### config.mk
export PLATFORM = ihp-sg13g2
export DESIGN_NAME = lut_2b_divider
export DESIGN_NICKNAME = d
export VERILOG_FILES = /design/src/rtl/lut_2b_div_pkg.sv /design/src/rtl/lut_2b_div_digit_sel.sv /design/src/rtl/lut_2b_divider.sv
export SDC_FILE = /design/constraint.sdc
export NUM_CORES = 1
export LEC_CHECK = 0
export BUFFER_PORTS_ARGS = -buffer_cell sg13g2_buf_2
export CELL_PAD_IN_SITES_DETAIL_PLACEMENT = 1
export CELL_PAD_IN_SITES_GLOBAL_PLACEMENT = 1
export CORE_AREA = 24 24 407 410
export CTS_CLUSTER_DIAMETER = 40
export CTS_CLUSTER_SIZE = 5
export DETAILED_ROUTE_END_ITERATION = 10
export DIE_AREA = 0 0 431 434
export PLACE_DENSITY_LB_ADDON = 0.1
export SKIP_CTS_REPAIR_TIMING = 1
export SLEW_MARGIN = 20
export SYNTH_ARGS = -nofsm -noshare
export SYNTH_HDL_FRONTEND = slang
export SYNTH_SLANG_ARGS = --single-unit
### constraint.sdc
create_clock -name clk_2b -period 4.45 [get_ports clk_2b]
set_clock_uncertainty 0.05 [all_clocks]
set_input_delay 0.445 -clock clk_2b [delete_from_list [all_inputs] [get_ports clk_2b]]
set_output_delay 0.445 -clock clk_2b [all_outputs]
set_load 0.01 [all_outputs]
### src/rtl/lut_2b_div_pkg.sv
// Shared types and constants for the radix-4 LUT divider.
// Optional early-exit build is selected with LUT_2B_DIV_EARLY_EXIT_EN.
package lut_2b_div_pkg;

  localparam int DEF_N     = 32;
  localparam int DEF_ITER  = DEF_N;
  localparam int DEF_CNT_W = $clog2(DEF_ITER);
  localparam int MAX_N     = 64;

  // Divide-by-zero quotient; sliced down to 2*N bits by the user.
  localparam logic [2*MAX_N-1:0] DIV0_QUOT = '1;

  typedef enum logic [1:0] {
    IDLE,
    LOAD,
    ITER,
    DONE
  } state_e;

endpackage

### src/rtl/lut_2b_div_digit_sel.sv
// Radix-4 digit selection: picks the largest divisor multiple not above t
// and returns the digit plus the reduced partial remainder.
module lut_2b_div_digit_sel
  import lut_2b_div_pkg::*;
#(
  parameter int N = DEF_N
) (
  input  logic [N+1:0] t,
  input  logic [N+1:0] m1,
  input  logic [N+1:0] m2,
  input  logic [N+1:0] m3,
  output logic [1:0]   q,
  output logic [N+1:0] r_new
);

  logic ge1;
  logic ge2;
  logic ge3;

  assign ge1 = (t >= m1);
  assign ge2 = (t >= m2);
  assign ge3 = (t >= m3);

  always_comb begin
    q     = 2'd0;
    r_new = t;
    if (ge3) begin
      q     = 2'd3;
      r_new = t - m3;
    end else if (ge2) begin
      q     = 2'd2;
      r_new = t - m2;
    end else if (ge1) begin
      q     = 2'd1;
      r_new = t - m1;
    end
  end

endmodule

### src/rtl/lut_2b_divider.sv
// Radix-4 restoring divider: 2*N-bit dividend / N-bit divisor, 2 quotient bits per cycle.
// Define LUT_2B_DIV_EARLY_EXIT_EN to skip leading all-zero dividend pairs.
module lut_2b_divider
  import lut_2b_div_pkg::*;
#(
  parameter int N    = DEF_N,
  parameter int ITER = N
) (
  input  logic           clk_2b,
  input  logic           reset_2b,
  input  logic           start_2b,
  input  logic [2*N-1:0] dividend_2b,
  input  logic [N-1:0]   divisor_2b,
  output logic           ready_2b,
  output logic           done_2b,
  output logic [2*N-1:0] quotient_2b,
  output logic [N-1:0]   remainder_2b,
  output logic           div_zero_2b
);

  localparam int CNT_W = $clog2(ITER);
  localparam int RW    = N + 2;

  state_e           state_q, state_d;
  logic [2*N-1:0]   dividend_q, dividend_d;
  logic [N-1:0]     divisor_q, divisor_d;
  logic [RW-1:0]    m1_q, m1_d, m2_q, m2_d, m3_q, m3_d;
  logic [RW-1:0]    r_q, r_d;
  logic [2*N-1:0]   quot_q, quot_d;
  logic [CNT_W-1:0] cnt_q, cnt_d;
  logic [2*N-1:0]   quotient_q, quotient_d;
  logic [N-1:0]     remainder_q, remainder_d;
  logic             div_zero_q, div_zero_d;

  logic [RW-1:0]    t;
  logic [RW-1:0]    r_next;
  logic [1:0]       q_digit;

  // The remaining dividend is kept left-aligned so its next pair is always the top two bits.
  assign t = (r_q << 2) | RW'(dividend_q[2*N-1 -: 2]);

  lut_2b_div_digit_sel #(.N(N)) u_digit_sel (
    .t     (t),
    .m1    (m1_q),
    .m2    (m2_q),
    .m3    (m3_q),
    .q     (q_digit),
    .r_new (r_next)
  );

`ifdef LUT_2B_DIV_EARLY_EXIT_EN
  logic [CNT_W:0] lz;
  logic           lz_hit;

  always_comb begin
    lz     = '0;
    lz_hit = 1'b0;
    for (int i = ITER - 1; i >= 0; i--) begin
      if (!lz_hit && dividend_q[2*i +: 2] == 2'b00) begin
        lz = lz + 1'b1;
      end else begin
        lz_hit = 1'b1;
      end
    end
  end
`endif

  always_comb begin
    state_d     = state_q;
    dividend_d  = dividend_q;
    divisor_d   = divisor_q;
    m1_d        = m1_q;
    m2_d        = m2_q;
    m3_d        = m3_q;
    r_d         = r_q;
    quot_d      = quot_q;
    cnt_d       = cnt_q;
    quotient_d  = quotient_q;
    remainder_d = remainder_q;
    div_zero_d  = div_zero_q;

    case (state_q)
      IDLE: begin
        if (start_2b) begin
          dividend_d = dividend_2b;
          divisor_d  = divisor_2b;
          div_zero_d = 1'b0;
          if (divisor_2b == '0) begin
            div_zero_d  = 1'b1;
            quotient_d  = DIV0_QUOT[2*N-1:0];
            remainder_d = dividend_2b[N-1:0];
            state_d     = DONE;
          end else begin
            state_d = LOAD;
          end
        end
      end
      LOAD: begin
        m1_d    = RW'(divisor_q);
        m2_d    = RW'(divisor_q) << 1;
        m3_d    = RW'(divisor_q) + (RW'(divisor_q) << 1);
        r_d     = '0;
        quot_d  = '0;
        cnt_d   = CNT_W'(ITER - 1);
        state_d = lut_2b_div_pkg::ITER;
`ifdef LUT_2B_DIV_EARLY_EXIT_EN
        if (dividend_q == '0) begin
          quotient_d  = '0;
          remainder_d = '0;
          state_d     = DONE;
        end else begin
          dividend_d = dividend_q << (2 * lz);
          cnt_d      = CNT_W'(ITER - 1 - int'(lz));
        end
`endif
      end
      lut_2b_div_pkg::ITER: begin
        r_d        = r_next;
        quot_d     = {quot_q[2*N-3:0], q_digit};
        dividend_d = dividend_q << 2;
        // Results are published on entry to DONE so they are valid while done_2b is high.
        if (cnt_q == '0) begin
          quotient_d  = {quot_q[2*N-3:0], q_digit};
          remainder_d = r_next[N-1:0];
          state_d     = DONE;
        end else begin
          cnt_d = cnt_q - 1'b1;
        end
      end
      DONE: begin
        state_d = IDLE;
      end
      default: begin
        state_d = IDLE;
      end
    endcase
  end

  always_ff @(posedge clk_2b) begin
    if (reset_2b) begin
      state_q     <= IDLE;
      dividend_q  <= '0;
      divisor_q   <= '0;
      m1_q        <= '0;
      m2_q        <= '0;
      m3_q        <= '0;
      r_q         <= '0;
      quot_q      <= '0;
      cnt_q       <= '0;
      quotient_q  <= '0;
      remainder_q <= '0;
      div_zero_q  <= 1'b0;
    end else begin
      state_q     <= state_d;
      dividend_q  <= dividend_d;
      divisor_q   <= divisor_d;
      m1_q        <= m1_d;
      m2_q        <= m2_d;
      m3_q        <= m3_d;
      r_q         <= r_d;
      quot_q      <= quot_d;
      cnt_q       <= cnt_d;
      quotient_q  <= quotient_d;
      remainder_q <= remainder_d;
      div_zero_q  <= div_zero_d;
    end
  end

  assign ready_2b     = (state_q == IDLE);
  assign done_2b      = (state_q == DONE);
  assign quotient_2b  = quotient_q;
  assign remainder_2b = remainder_q;
  assign div_zero_2b  = div_zero_q;

endmodule

# Word-level counts from Yosys, hierarchy flattened
# Index checks and enable logic that the tools add are counted.
dict set report op_classes {
  bitwise 1
  eq_ne 7
  muxes 25
  reduce_logical 10
  magnitude_cmp 3
  addsub 5
}
# cell count
set ops {}
lappend ops {{$mux W64} 4}
lappend ops {{$pmux W64 S2} 2}
lappend ops {{$mux W32} 6}
lappend ops {{$pmux W32 S2} 2}
lappend ops {{$pmux W62 S2} 1}
lappend ops {{$sub A32 B32 Y32} 3}
lappend ops {{$add A32 B33 Y34} 1}
lappend ops {{$ge A34 B32 Y1} 1}
lappend ops {{$ge A34 B33 Y1} 1}
lappend ops {{$ge A34 B34 Y1} 1}
lappend ops {{$or A34 B2 Y34} 1}
lappend ops {{$logic_not A32 Y1} 1}
lappend ops {{$mux W2} 5}
lappend ops {{$pmux W5 S2} 1}
lappend ops {{$pmux W2 S4} 1}
lappend ops {{$reduce_and A2 Y1} 4}
lappend ops {{$ne A2 B2 Y1 const B} 3}
lappend ops {{$logic_not A5 Y1} 1}
lappend ops {{$mux W5} 1}
lappend ops {{$sub A5 B1 Y5 const B} 1}
lappend ops {{$eq A2 B2 Y1 const B} 2}
lappend ops {{$reduce_and A4 Y1} 1}
lappend ops {{$reduce_bool A2 Y1} 2}
lappend ops {{$eq A2 B1 Y1 const B} 1}
lappend ops {{other kinds (3)} 4}
dict set report totals {
  register_bits 360
  inputBits 99
  out_inout_bits 99
}

# Logic depth before layout (Yosys ltp)
# Gate-level depths: netlist of the first run.
dict set report depth {
  depth_word 7
  ltp_mapped 22
  depth_no_buf 14
}

# Modules after synthesis
# Synthesis of the first run repeated with hierarchy kept, for this count alone.
dict set report unflattened {
  hier_cells 3166
  area_unflattened_um2 43259.3
}
# module cells_each area_per_inst_um2 n_inst
set by_module_without_submodules {}
lappend by_module_without_submodules {lut_2b_divider 2173 33373.4 1}
lappend by_module_without_submodules {lut_2b_div_digit_sel 993 9885.9 1}

# Worst setup path before layout of the first run
# OpenSTA, ideal clock, no wires.
dict set report synth_timing {
  path_type {register to register}
  startpoint {reg m3_q[0]}
  endpoint {reg remainder_q[31], in the netlist remainder_2b[31]}
  synth_period_minus_slack_ns 2.591
  path_stages_with_launch 23
  n_path_buf 8
  setup_slack_ns 1.859
  t_arrival_ns 2.414
  t_required_ns 4.274
  path_cell_list {dfrbpq_1 buf_16 nor2b_2 buf_8 or2_1 buf_4 and3_1 buf_4 o21ai_1 buf_2 nand3_1 buf_4 a21o_2 o21ai_1 a22oi_1 o21ai_1 buf_4 and2_2 buf_8 nand2_2 a221oi_1 mux2_1 a21oi_1}
}
dict set report synth_between {
  elab_chain_len 4
  word_cells_on_any_way 5
  cone_classes {add/sub (1); order compare (1); mux (3)}
}
# item line
set synth_rtl {}
lappend synth_rtl {{from (decl)} lut_2b_divider.sv:27} ;# logic [RW-1:0] m1_q, m1_d, m2_q, m2_d, m3_q, m3_d;
lappend synth_rtl {{from (signal assigned)} lut_2b_divider.sv:159} ;# m3_q <= m3_d;
lappend synth_rtl {{$sub A32 B32 Y32 or $ge A34 B34 Y1 (tied branches)} {lut_2b_div_digit_sel.sv:29, lut_2b_div_digit_sel.sv:22}}
lappend synth_rtl {{$mux W32 (*)} lut_2b_div_digit_sel.sv:27} ;# if (ge3) begin
lappend synth_rtl {{$mux W32 (*)} lut_2b_divider.sv:122} ;# if (cnt_q == '0) begin
lappend synth_rtl {{$pmux W32 S2 (*)} lut_2b_divider.sv:82} ;# case (state_q)
lappend synth_rtl {{to (signal assigned)} lut_2b_divider.sv:164} ;# remainder_q <= remainder_d;
lappend synth_rtl {{to (decl)} lut_2b_divider.sv:32} ;# logic [N-1:0] remainder_q, remainder_d;
# Mark *: on every way between the ends. The rest lies on a longest branch, timed or not. The select of a mux whose other input is x is not followed.
# A chain may end at the register's enable or synchronous reset.

# Worst setup path in the final report of the first run
dict set report layout_timing {
  startpoint {reg r_q[9]}
  endpoint {reg remainder_q[12], in the netlist remainder_2b[12]}
}
dict set report layout_between {
  elab_chain_len 7
  word_cells_on_any_way 12
  cone_classes {add/sub (3); order compare (3); mux (5); bitwise (1)}
}
# item line
set layout_rtl {}
lappend layout_rtl {{from (decl)} lut_2b_divider.sv:28} ;# logic [RW-1:0] r_q, r_d;
lappend layout_rtl {{from (signal assigned)} lut_2b_divider.sv:160} ;# r_q <= r_d;
lappend layout_rtl {{$or A34 B2 Y34 (*)} lut_2b_divider.sv:40} ;# assign t = (r_q << 2) | RW'(dividend_q[2*N-1 -: 2]);
lappend layout_rtl {{$sub A32 B32 Y32 or $ge A34 B32 Y1 (tied branches)} {lut_2b_div_digit_sel.sv:35, lut_2b_div_digit_sel.sv:20}}
lappend layout_rtl {{$mux W32} lut_2b_div_digit_sel.sv:33} ;# end else if (ge1) begin
lappend layout_rtl {{$mux W32} lut_2b_div_digit_sel.sv:30} ;# end else if (ge2) begin
lappend layout_rtl {{$mux W32 (*)} lut_2b_div_digit_sel.sv:27}
lappend layout_rtl {{$mux W32 (*)} lut_2b_divider.sv:122}
lappend layout_rtl {{$pmux W32 S2 (*)} lut_2b_divider.sv:82}
# Marks and branches as above.

==> results.toml, run 1 <==
[synthesis]
synth-warning-count = 1
synth_largest_type_area_fraction_pct = 40.3
netlist_instances = 3236
synth.yosys.seq_area_share_pct = 40.3
ys_ff_latch = 359
netlist_top_cells_area = "dfrbpq_1 40%, nand2_1 8.8%, a21oi_1 8.6%, buf_1 4.8%, nor2_1 4.8%"
post_synth_instance_area_mm2 = 0.0437
synth_top_area_cell = "dfrbpq_1"
avg_cell_area_syn_um2 = 13.5
yosys_most_used_dff = "dfrbpq_1"
synth.lib_cells_used.distinct = 39

[global_routing]
grt_antenna_before_repair = 0
number_of_global_route_vias_before_repair = 24960
grt_first_pass_wirelength_um = 179000
global_route.usage.total_pct = 8.09
grt_max_degree = 17
global_route.overflow_total = 0

[cells_and_area]
layout-drive-gt1-share_pct = 9.96
finalCoreUtilization_pct = 36.8
area.growth.synth_to_final_pct = 23.1
layout.cells.most_common = "nand2_1"
antennaDiodeCount = 0
net_count_reported_at_finish = 3958
stdcell_count = 3937
nFillCells = 10714
mostFrequentLayoutCells = "529 x nand2_1, 413 x a21oi_1, 359 x dfrbpq_1, 359 x tiehi, 312 x buf_1"
stdcell_area_mm2 = 0.0538

[route]
dr.pass1.iters = 4
route.detailed.vias_per_inst = 5.89
detailroute.wirelength.metal3_um = 55300
routed_wl_um = 119000
wl_metal2_um = 61800
post-route-drc-count = 0
route.vias.total = 23196
wl_per_cell_um = 30.1
route.metal4.wl_um = 1550
drt_iter0_drc = 971
ant_nets = 0

[pwr]
leakage_nw = 5690
netSwitchingFraction_pct = 32.5
cell_internal_pwr_mw = 11.6
cellPowerDensity_mw_per_mm2 = 321
combPwrFrac_pct = 35.9
ir_drop_mv = 12.8
total_switching_power_mw = 5.60
power.sequential.fraction_pct = 29.3
share_of_total_power_in_the_clock_network_pct = 34.8

[floorplanning]
design.portCount = 198
fp.dieArea_mm2 = 0.187
tapcell.inserted = 0
die_width_um = 431
die_y_um = 434
site_rows = 101
initial_core_util_pct = 29.9
coreArea_mm2 = 0.146

[job]
cap_viol_max_count = 0

[clock_network]
cts_bufs_inserted = 118
cts-root-buf = "buf_16"
cts.reportedPaths.clkPinSlew_ns = 0.02
clockBufferDepth = 3
worstSkewPairLatency_ns = 0.36
cts_tree = "built"
numClockSinks = 359
htreeDepth = 4

[critical_path]
worst-setup-path-type = "flip-flop to flip-flop"
worst_setup_path_start_kind = "flip-flop"
crit_path_max_fanout = 8
endpoint_kind = "flip-flop"
worst-endpoint-required_ns = 4.60
critPathArrivalTime_ns = 3.94

[placement]
detailed_place_hpwl_um = 96800
gp_congestion = 0.499
placed_cells = 3739
port_buffers = 197
placed_cell_area_mm2 = 0.0473

[run_status]
failing_checks = "fanout limit"
status = "finished with violations"

[sta]
timing.final.crit_share_pct = 85.0
finalSetupViolations = 0
final.min_clock_period_ns = 3.78
timing.max_slew.rel_slack_pct = 65.4
fmax_mhz = 264
finalHoldViolations = 0
post_route_setup_tns_ns = 0
drv_fanout = 1
maxSlewViolCount = 0
whs_ns = 0.238
tightest_slew_ns = 0.868
rsz0062_at_grt = "false"

[hold_path]
hold_class = "primary input to flip-flop"
[kinds of logic (layout without fill, tap and decap cells)]
| group | after synthesis | in the layout | synth area share (%) |
|---|---|---|---|
| other cells | 1 | 359 | 0.0166 |
| mux | 33 | 33 | 1.37 |
| buf+inv | 509 | 852 | 8.94 |
| simple gates | 1435 | 1435 | 27.5 |
| xor+xnor | 121 | 121 | 4.02 |
| compound gates | 778 | 778 | 17.9 |
| flops | 359 | 359 | 40.3 |
[registers in the layout, summed over array words and instances (netlist names)]
| register | count |
|---|---|
| state_q | 2 |
| quotient_2b | 64 |
| remainder_2b | 32 |
| cnt_q | 5 |
| quot_q | 62 |
| m3_q | 34 |
| div_zero_2b | 1 |
| divisor_q | 32 |
| m1_q | 31 |
| r_q | 32 |
| dividend_q | 64 |
[cell usage after synthesis (all sizes together), types with 41 or more instances]
library cell and instances:
inv 138, a21o 41, o21ai 163, xnor2 95, nor3 189, a221oi 91
nand2 531, a21oi 414, nor4 41, buf 371, nand3 82, nor2b 69
a22oi 69, dfrbpq 359, nor2 289, nand2b 91
[critical path, cell delays in order, from the launching register on]
cell      delay (ns)
dfrbpq_1        0.23
buf_1           0.19
buf_1           0.17
nand2b_1        0.11
o21ai_1         0.27
a221oi_1        0.17
a22oi_1         0.13
a21oi_1         0.15
or3_1           0.26
a21o_2          0.20
a22oi_1         0.19
or4_1           0.29
buf_1           0.25
buf_1           0.22
nand4_1         0.20
o21ai_1         0.09
mux2_1          0.14
mux2_1          0.19
a221oi_1        0.13
[per-stage QoR]
step	power (mW)	setup slack [ns]
2_1_floorplan	9.87	1.86
3_3_place_gp	11.2	0.673
3_5_place_dp	11.3	0.619
4_1_cts	17.3	0.604
5_1_grt	18.2	0.274
6_report	17.2	0.668
[power groups by stage]
stage | combinational, mW | clock [mW] | sequential, mW
after global routing | 6.87 | 6.24 | 5.09
after detailed placement | 6.20 | 0 | 5.09
after global placement | 6.12 | 0 | 5.08
after floorplan | 4.93 | 0 | 4.94
final | 6.19 | 6.01 | 5.04
after CTS | 6.23 | 6.06 | 5.06
[path summary, 6_finish.rpt]
check,to,slack (ns),cells after the start,start
max,remainder_2b[12],0.67,18,r_q[9]
min,divisor_q[11],0.24,3,divisor_2b[11]
max reg2reg,remainder_2b[12],0.67,18,r_q[9]
min reg2reg,divisor_q[26],0.24,2,divisor_q[26]
[layer usage]
| layer | vias to the layer above | share of wire (%) | GRT usage [%] |
|---|---|---|---|
| Metal1 | 12196 | - | - |
| Metal2 | 10757 | 52 | 19.1 |
| Metal3 | 243 | 47 | 13.7 |
| Metal4 | 0 | 1.3 | 0.0309 |
| Metal5 | - | 0 | 0 |
[layout make-up]
class	instances	area (µm²)	share of cell area [%]
clock buffers	141	6130	11.4
clock inverters	57	359	0.668
inverters	138	751	1.40
multi-input cells	2367	22200	41.3
flip-flops and latches	359	17600	32.7
tie cells	359	2610	4.85
repair buffers	516	4140	7.69
Note: power is estimated with default switching activity, not from simulation.
==> run 2: changes to the inputs <==
==> constraint.sdc (replaced) <==
create_clock -name clk_2b -period 3.95 [get_ports clk_2b]
set_clock_uncertainty 0.05 [all_clocks]
set_input_delay 0.395 -clock clk_2b [delete_from_list [all_inputs] [get_ports clk_2b]]
set_output_delay 0.395 -clock clk_2b [all_outputs]
set_load 0.01 [all_outputs]
==> results.toml, run 2 (synthesized netlist as in run 1, its figures left out) <==
[run_status]
status = "finished with violations"
failing_checks = "fanout limit"

[cells_and_area]
stdcell_area_mm2 = 0.0537
regArea_mm2 = 0.0176
net_count_reported_at_finish = 3969
nFillCells = 10680
stdcell_count = 3945
finalCoreUtilization_pct = 36.8
layout.cells.most_common = "nand2_1"
mostFrequentLayoutCells = "529 x nand2_1, 413 x a21oi_1, 359 x dfrbpq_1, 359 x tiehi, 324 x buf_1"
multiInputGateArea_mm2 = 0.0222
area.growth.synth_to_final_pct = 23.0
layout-drive-gt1-share_pct = 9.89
antennaDiodeCount = 0

[floorplanning]
tapcell.inserted = 0
initial_core_util_pct = 29.9
design.portCount = 198
die_width_um = 431
coreArea_mm2 = 0.146
fp.dieArea_mm2 = 0.187
die_y_um = 434
site_rows = 101

[sta]
finalHoldViolations = 0
finalSetupViolations = 0
whs_ns = 0.185
timing.final.crit_share_pct = 87.7
tightest_slew_ns = 0.557
final.min_clock_period_ns = 3.46
post_route_setup_tns_ns = 0
maxSlewViolCount = 0
rsz0062_at_grt = "false"
drv_fanout = 1
timing.max_slew.rel_slack_pct = 77.8
fmax_mhz = 289
layout_setup_ws_ns = 0.487

[critical_path]
crit_path_max_fanout = 8
critPathArrivalTime_ns = 3.61
slowest_stage = "nor4_2"
critical_path.cell_chain = "nor2b_2 -> a221oi_1 -> o21ai_1 -> a21oi_1 -> nor4_2 -> or3_1 -> a21o_2 -> a22oi_1 -> nor4_2 -> buf_1 -> buf_1 -> buf_1 -> nand3_1 -> o21ai_1 -> a21oi_1 -> mux2_1 -> a221oi_1"
crit-reg2reg-capture = "remainder_2b[11]"
endpoint_kind = "flip-flop"
reg2regPathDepth = 17
critical_path.top_delay_family = "compound AO/OA/AOI/OAI gates"
critical-path-max-stage-delay_ns = 0.30
cp_common_cell = "buf_1"
worst_setup_path_start_kind = "flip-flop"
worst-endpoint-required_ns = 4.10
cp.buffers_inverters = 3
worst-setup-path-type = "flip-flop to flip-flop"
r2r_start = "m3_q[0]"
r2r_setup_slack_ns = 0.49

[placement]
detailed_place_hpwl_um = 96500
port_buffers = 197
dp_slack_ns = 0.480
placed_cell_area_mm2 = 0.0473
placed_cells = 3751
gp_congestion = 0.497

[clock_network]
worstSkewPairLatency_ns = 0.35
cts_bufs_inserted = 117
cts.reportedPaths.clkPinSlew_ns = 0.02
numClockSinks = 359
clockBufferDepth = 3
htreeDepth = 4
cts-root-buf = "buf_16"
cts_tree = "built"

[pwr]
cellPowerDensity_mw_per_mm2 = 358
ir_drop_mv = 8.58
total_power_mw = 19.2
leakage_nw = 5700

[global_routing]
grt_antenna_before_repair = 0
global_route.usage.total_pct = 8.03
global_route.overflow_total = 0
grt_max_degree = 17
grt_first_pass_wirelength_um = 178000
number_of_global_route_vias_before_repair = 24889

[route]
dr.pass1.iters = 5
post-route-drc-count = 0
wl_per_cell_um = 29.8
route.detailed.vias_per_inst = 5.85
route.vias.total = 23088
drt_iter0_drc = 1025
routed_wl_um = 118000
ant_nets = 0

[hold_path]
hold_class = "primary input to flip-flop"
timing.hold.worst_path_depth = 3
hold_path_end = "divisor_q[26]"
holdCritStartpoint = "divisor_2b[26]"

[job]
cap_viol_max_count = 0
run 2: how the worst max path moves through the flow:
stage | slack, ns | cells past startpoint | start | endpoint
2_1_floorplan | 1.36 | 22 | m3_q[0] | remainder_2b[31]
3_3_place_gp | 0.58 | 17 | r_q[9] | remainder_2b[9]
3_5_place_dp | 0.48 | 17 | r_q[9] | remainder_2b[7]
5_1_grt | 0.22 | 17 | r_q[9] | remainder_2b[7]
4_1_cts | 0.46 | 16 | r_q[11] | remainder_2b[7]
6_report | 0.49 | 17 | m3_q[0] | remainder_2b[11]
run 2: final cells by class:
cell class / count / area share, %
inverter: 138 / 1.40
sequential: 359 / 32.7
timing repair buffer: 528 / 7.82
tie: 359 / 4.85
clock inverter: 57 / 0.675
clock buffer: 137 / 11.2
multi-input combinational: 2367 / 41.3
run 2: worst register-to-register path: cells and delay by family (launching register included):
family,cells,stage delay (ns)
and+or+nand+nor,5,1.03
muxes,1,0.17
AOI/OAI and AO/OA,8,1.19
buffers and inverters,3,0.64
DFF,1,0.24
run 2: where the power goes:
| group | internal (mW) | switching (mW) |
|---|---|---|
| logic | 2.66 | 4.23 |
| registers | 5.42 | 0.262 |
| clock network | 4.92 | 1.75 |
run 2: layer usage:
metal	wire, µm	up-vias	part of all wire [%]	track usage [%]
Metal5	5	-	0.0043	0
Metal4	1600	2	1.4	0.0773
Metal3	54400	255	46	13.5
Metal2	61500	10635	52	19.0
Metal1	-	12196	-	-
==> run 3: changes to the inputs <==
==> constraint.sdc (replaced) <==
create_clock -name clk_2b -period 3.83 [get_ports clk_2b]
set_clock_uncertainty 0.05 [all_clocks]
set_input_delay 0.383 -clock clk_2b [delete_from_list [all_inputs] [get_ports clk_2b]]
set_output_delay 0.383 -clock clk_2b [all_outputs]
set_load 0.01 [all_outputs]
==> results.toml, run 3 (synthesized netlist as in run 1, its figures left out) <==
[clock_network]
worstSkewPairLatency_ns = 0.38
cts_tree = "built"
clockBufferDepth = 3
htreeDepth = 4
cts-root-buf = "buf_16"
cts_bufs_inserted = 118
numClockSinks = 359
cts.reportedPaths.clkPinSlew_ns = 0.02

[global_routing]
grt_max_degree = 17
global_route.usage.total_pct = 8.12
number_of_global_route_vias_before_repair = 25029
global_route.overflow_total = 0
grt_first_pass_wirelength_um = 179000
grt_antenna_before_repair = 0

[hold_path]
hold_class = "primary input to flip-flop"

[route]
wl_per_cell_um = 30.1
routed_wl_um = 119000
post-route-drc-count = 0
ant_nets = 0
route.detailed.vias_per_inst = 5.92
route.vias.total = 23357
dr.pass1.iters = 4
drt_iter0_drc = 983

[cells_and_area]
nFillCells = 10621
finalCoreUtilization_pct = 37.0
antennaDiodeCount = 0
layout.cells.most_common = "nand2_1"
stdcell_count = 3948
stdcell_area_mm2 = 0.0540
area.growth.synth_to_final_pct = 23.6
net_count_reported_at_finish = 3972
layout-drive-gt1-share_pct = 10.2
mostFrequentLayoutCells = "529 x nand2_1, 413 x a21oi_1, 359 x dfrbpq_1, 359 x tiehi, 318 x buf_1"

[critical_path]
worst-setup-path-type = "flip-flop to flip-flop"
worst_setup_path_start_kind = "flip-flop"
slowest_stage = "nor4_2"
crit_path_max_fanout = 8
critical-path-max-stage-delay_ns = 0.32
critical_path.cell_chain = "buf_2 -> nor2b_1 -> o21ai_1 -> a221oi_1 -> a22oi_1 -> a21oi_1 -> or3_1 -> a21o_2 -> a22oi_1 -> nor4_2 -> buf_2 -> buf_1 -> buf_1 -> nand3_1 -> o21ai_1 -> a21oi_1 -> mux2_1 -> a221oi_1"
critPathArrivalTime_ns = 3.59
worst-endpoint-required_ns = 3.99
endpoint_kind = "flip-flop"

[sta]
fmax_mhz = 292
layout_setup_ws_ns = 0.407
maxSlewViolCount = 0
finalSetupViolations = 0
rsz0062_at_grt = "false"
finalHoldViolations = 0
whs_ns = 0.172
timing.final.crit_share_pct = 89.4
drv_fanout = 1
timing.max_slew.rel_slack_pct = 74.5
final.min_clock_period_ns = 3.42
tightest_slew_ns = 0.639
post_route_setup_tns_ns = 0

[floorplanning]
coreArea_mm2 = 0.146
tapcell.inserted = 0
design.portCount = 198
fp.dieArea_mm2 = 0.187
site_rows = 101
initial_core_util_pct = 29.9
die_y_um = 434
die_width_um = 431

[pwr]
cell_internal_pwr_mw = 13.7
leakage_nw = 5690
ir_drop_mv = 25.1
power.sequential.fraction_pct = 29.1
cellPowerDensity_mw_per_mm2 = 374
combPwrFrac_pct = 35.8
total_power_mw = 20.2
netSwitchingFraction_pct = 32.2
share_of_total_power_in_the_clock_network_pct = 35.2
total_switching_power_mw = 6.51

[placement]
dp_slack_ns = 0.397
detailed_place_hpwl_um = 97500
placed_cells = 3751
gp_congestion = 0.496
port_buffers = 197
placed_cell_area_mm2 = 0.0474

[run_status]
status = "finished with violations"
failing_checks = "fanout limit"

[job]
cap_viol_max_count = 0
-- run 3: cell types whose count changed in the layout (fill, tap and decap cells not counted), sizes merged --
| cell | change |
|---|---|
| inv | -10 |
| dlygate4sd3 | +2 |
| buf | +11 |
-- run 3: final cells by class --
type | instances | area [µm²] | share of cell area (%)
inverters | 138 | 751 | 1.39
tie cells | 359 | 2610 | 4.83
clock inverters | 47 | 298 | 0.551
flip-flops and latches | 359 | 17600 | 32.6
clock buffers | 148 | 6300 | 11.7
repair buffers | 530 | 4270 | 7.92
multi-input cells | 2367 | 22200 | 41.1
-- run 3: worst max-delay path, delay by kind of cell, from the launching register on --
kind	cells	cell delay (ns)
DFF	1	0.25
and+or+nand+nor	4	0.80
muxes	1	0.17
buffers and inverters	4	0.73
AOI/OAI and AO/OA	9	1.27
-- run 3: routing by layer --
layer / up-vias / track usage, % / wire length [µm] / share of wire, %
Metal5: - / 0 / 4 / 0.0034
Metal4: 2 / 0.0950 / 2360 / 2.0
Metal3: 323 / 13.8 / 55600 / 47
Metal2: 10811 / 19.0 / 60800 / 51
Metal1: 12221 / - / - / -
-- run 3: final timing paths --
kind,cells past startpoint,startpoint,to,slack [ns]
setup reg to reg,18,r_q[10],remainder_2b[11],0.41
setup / recovery,18,r_q[10],remainder_2b[11],0.41
hold reg to reg,2,dividend_q[9],dividend_q[11],0.25
hold / removal,3,divisor_2b[3],divisor_q[3],0.17
-- run 3: power groups by stage --
stage / Sequential [mW] / Combinational [mW] / Clock (mW)
finish: 5.87 / 7.23 / 7.10
global route: 5.92 / 8.01 / 7.40
floorplan: 5.74 / 5.72 / 0
CTS: 5.88 / 7.23 / 7.17
detailed placement: 5.91 / 7.21 / 0
global placement: 5.91 / 7.11 / 0
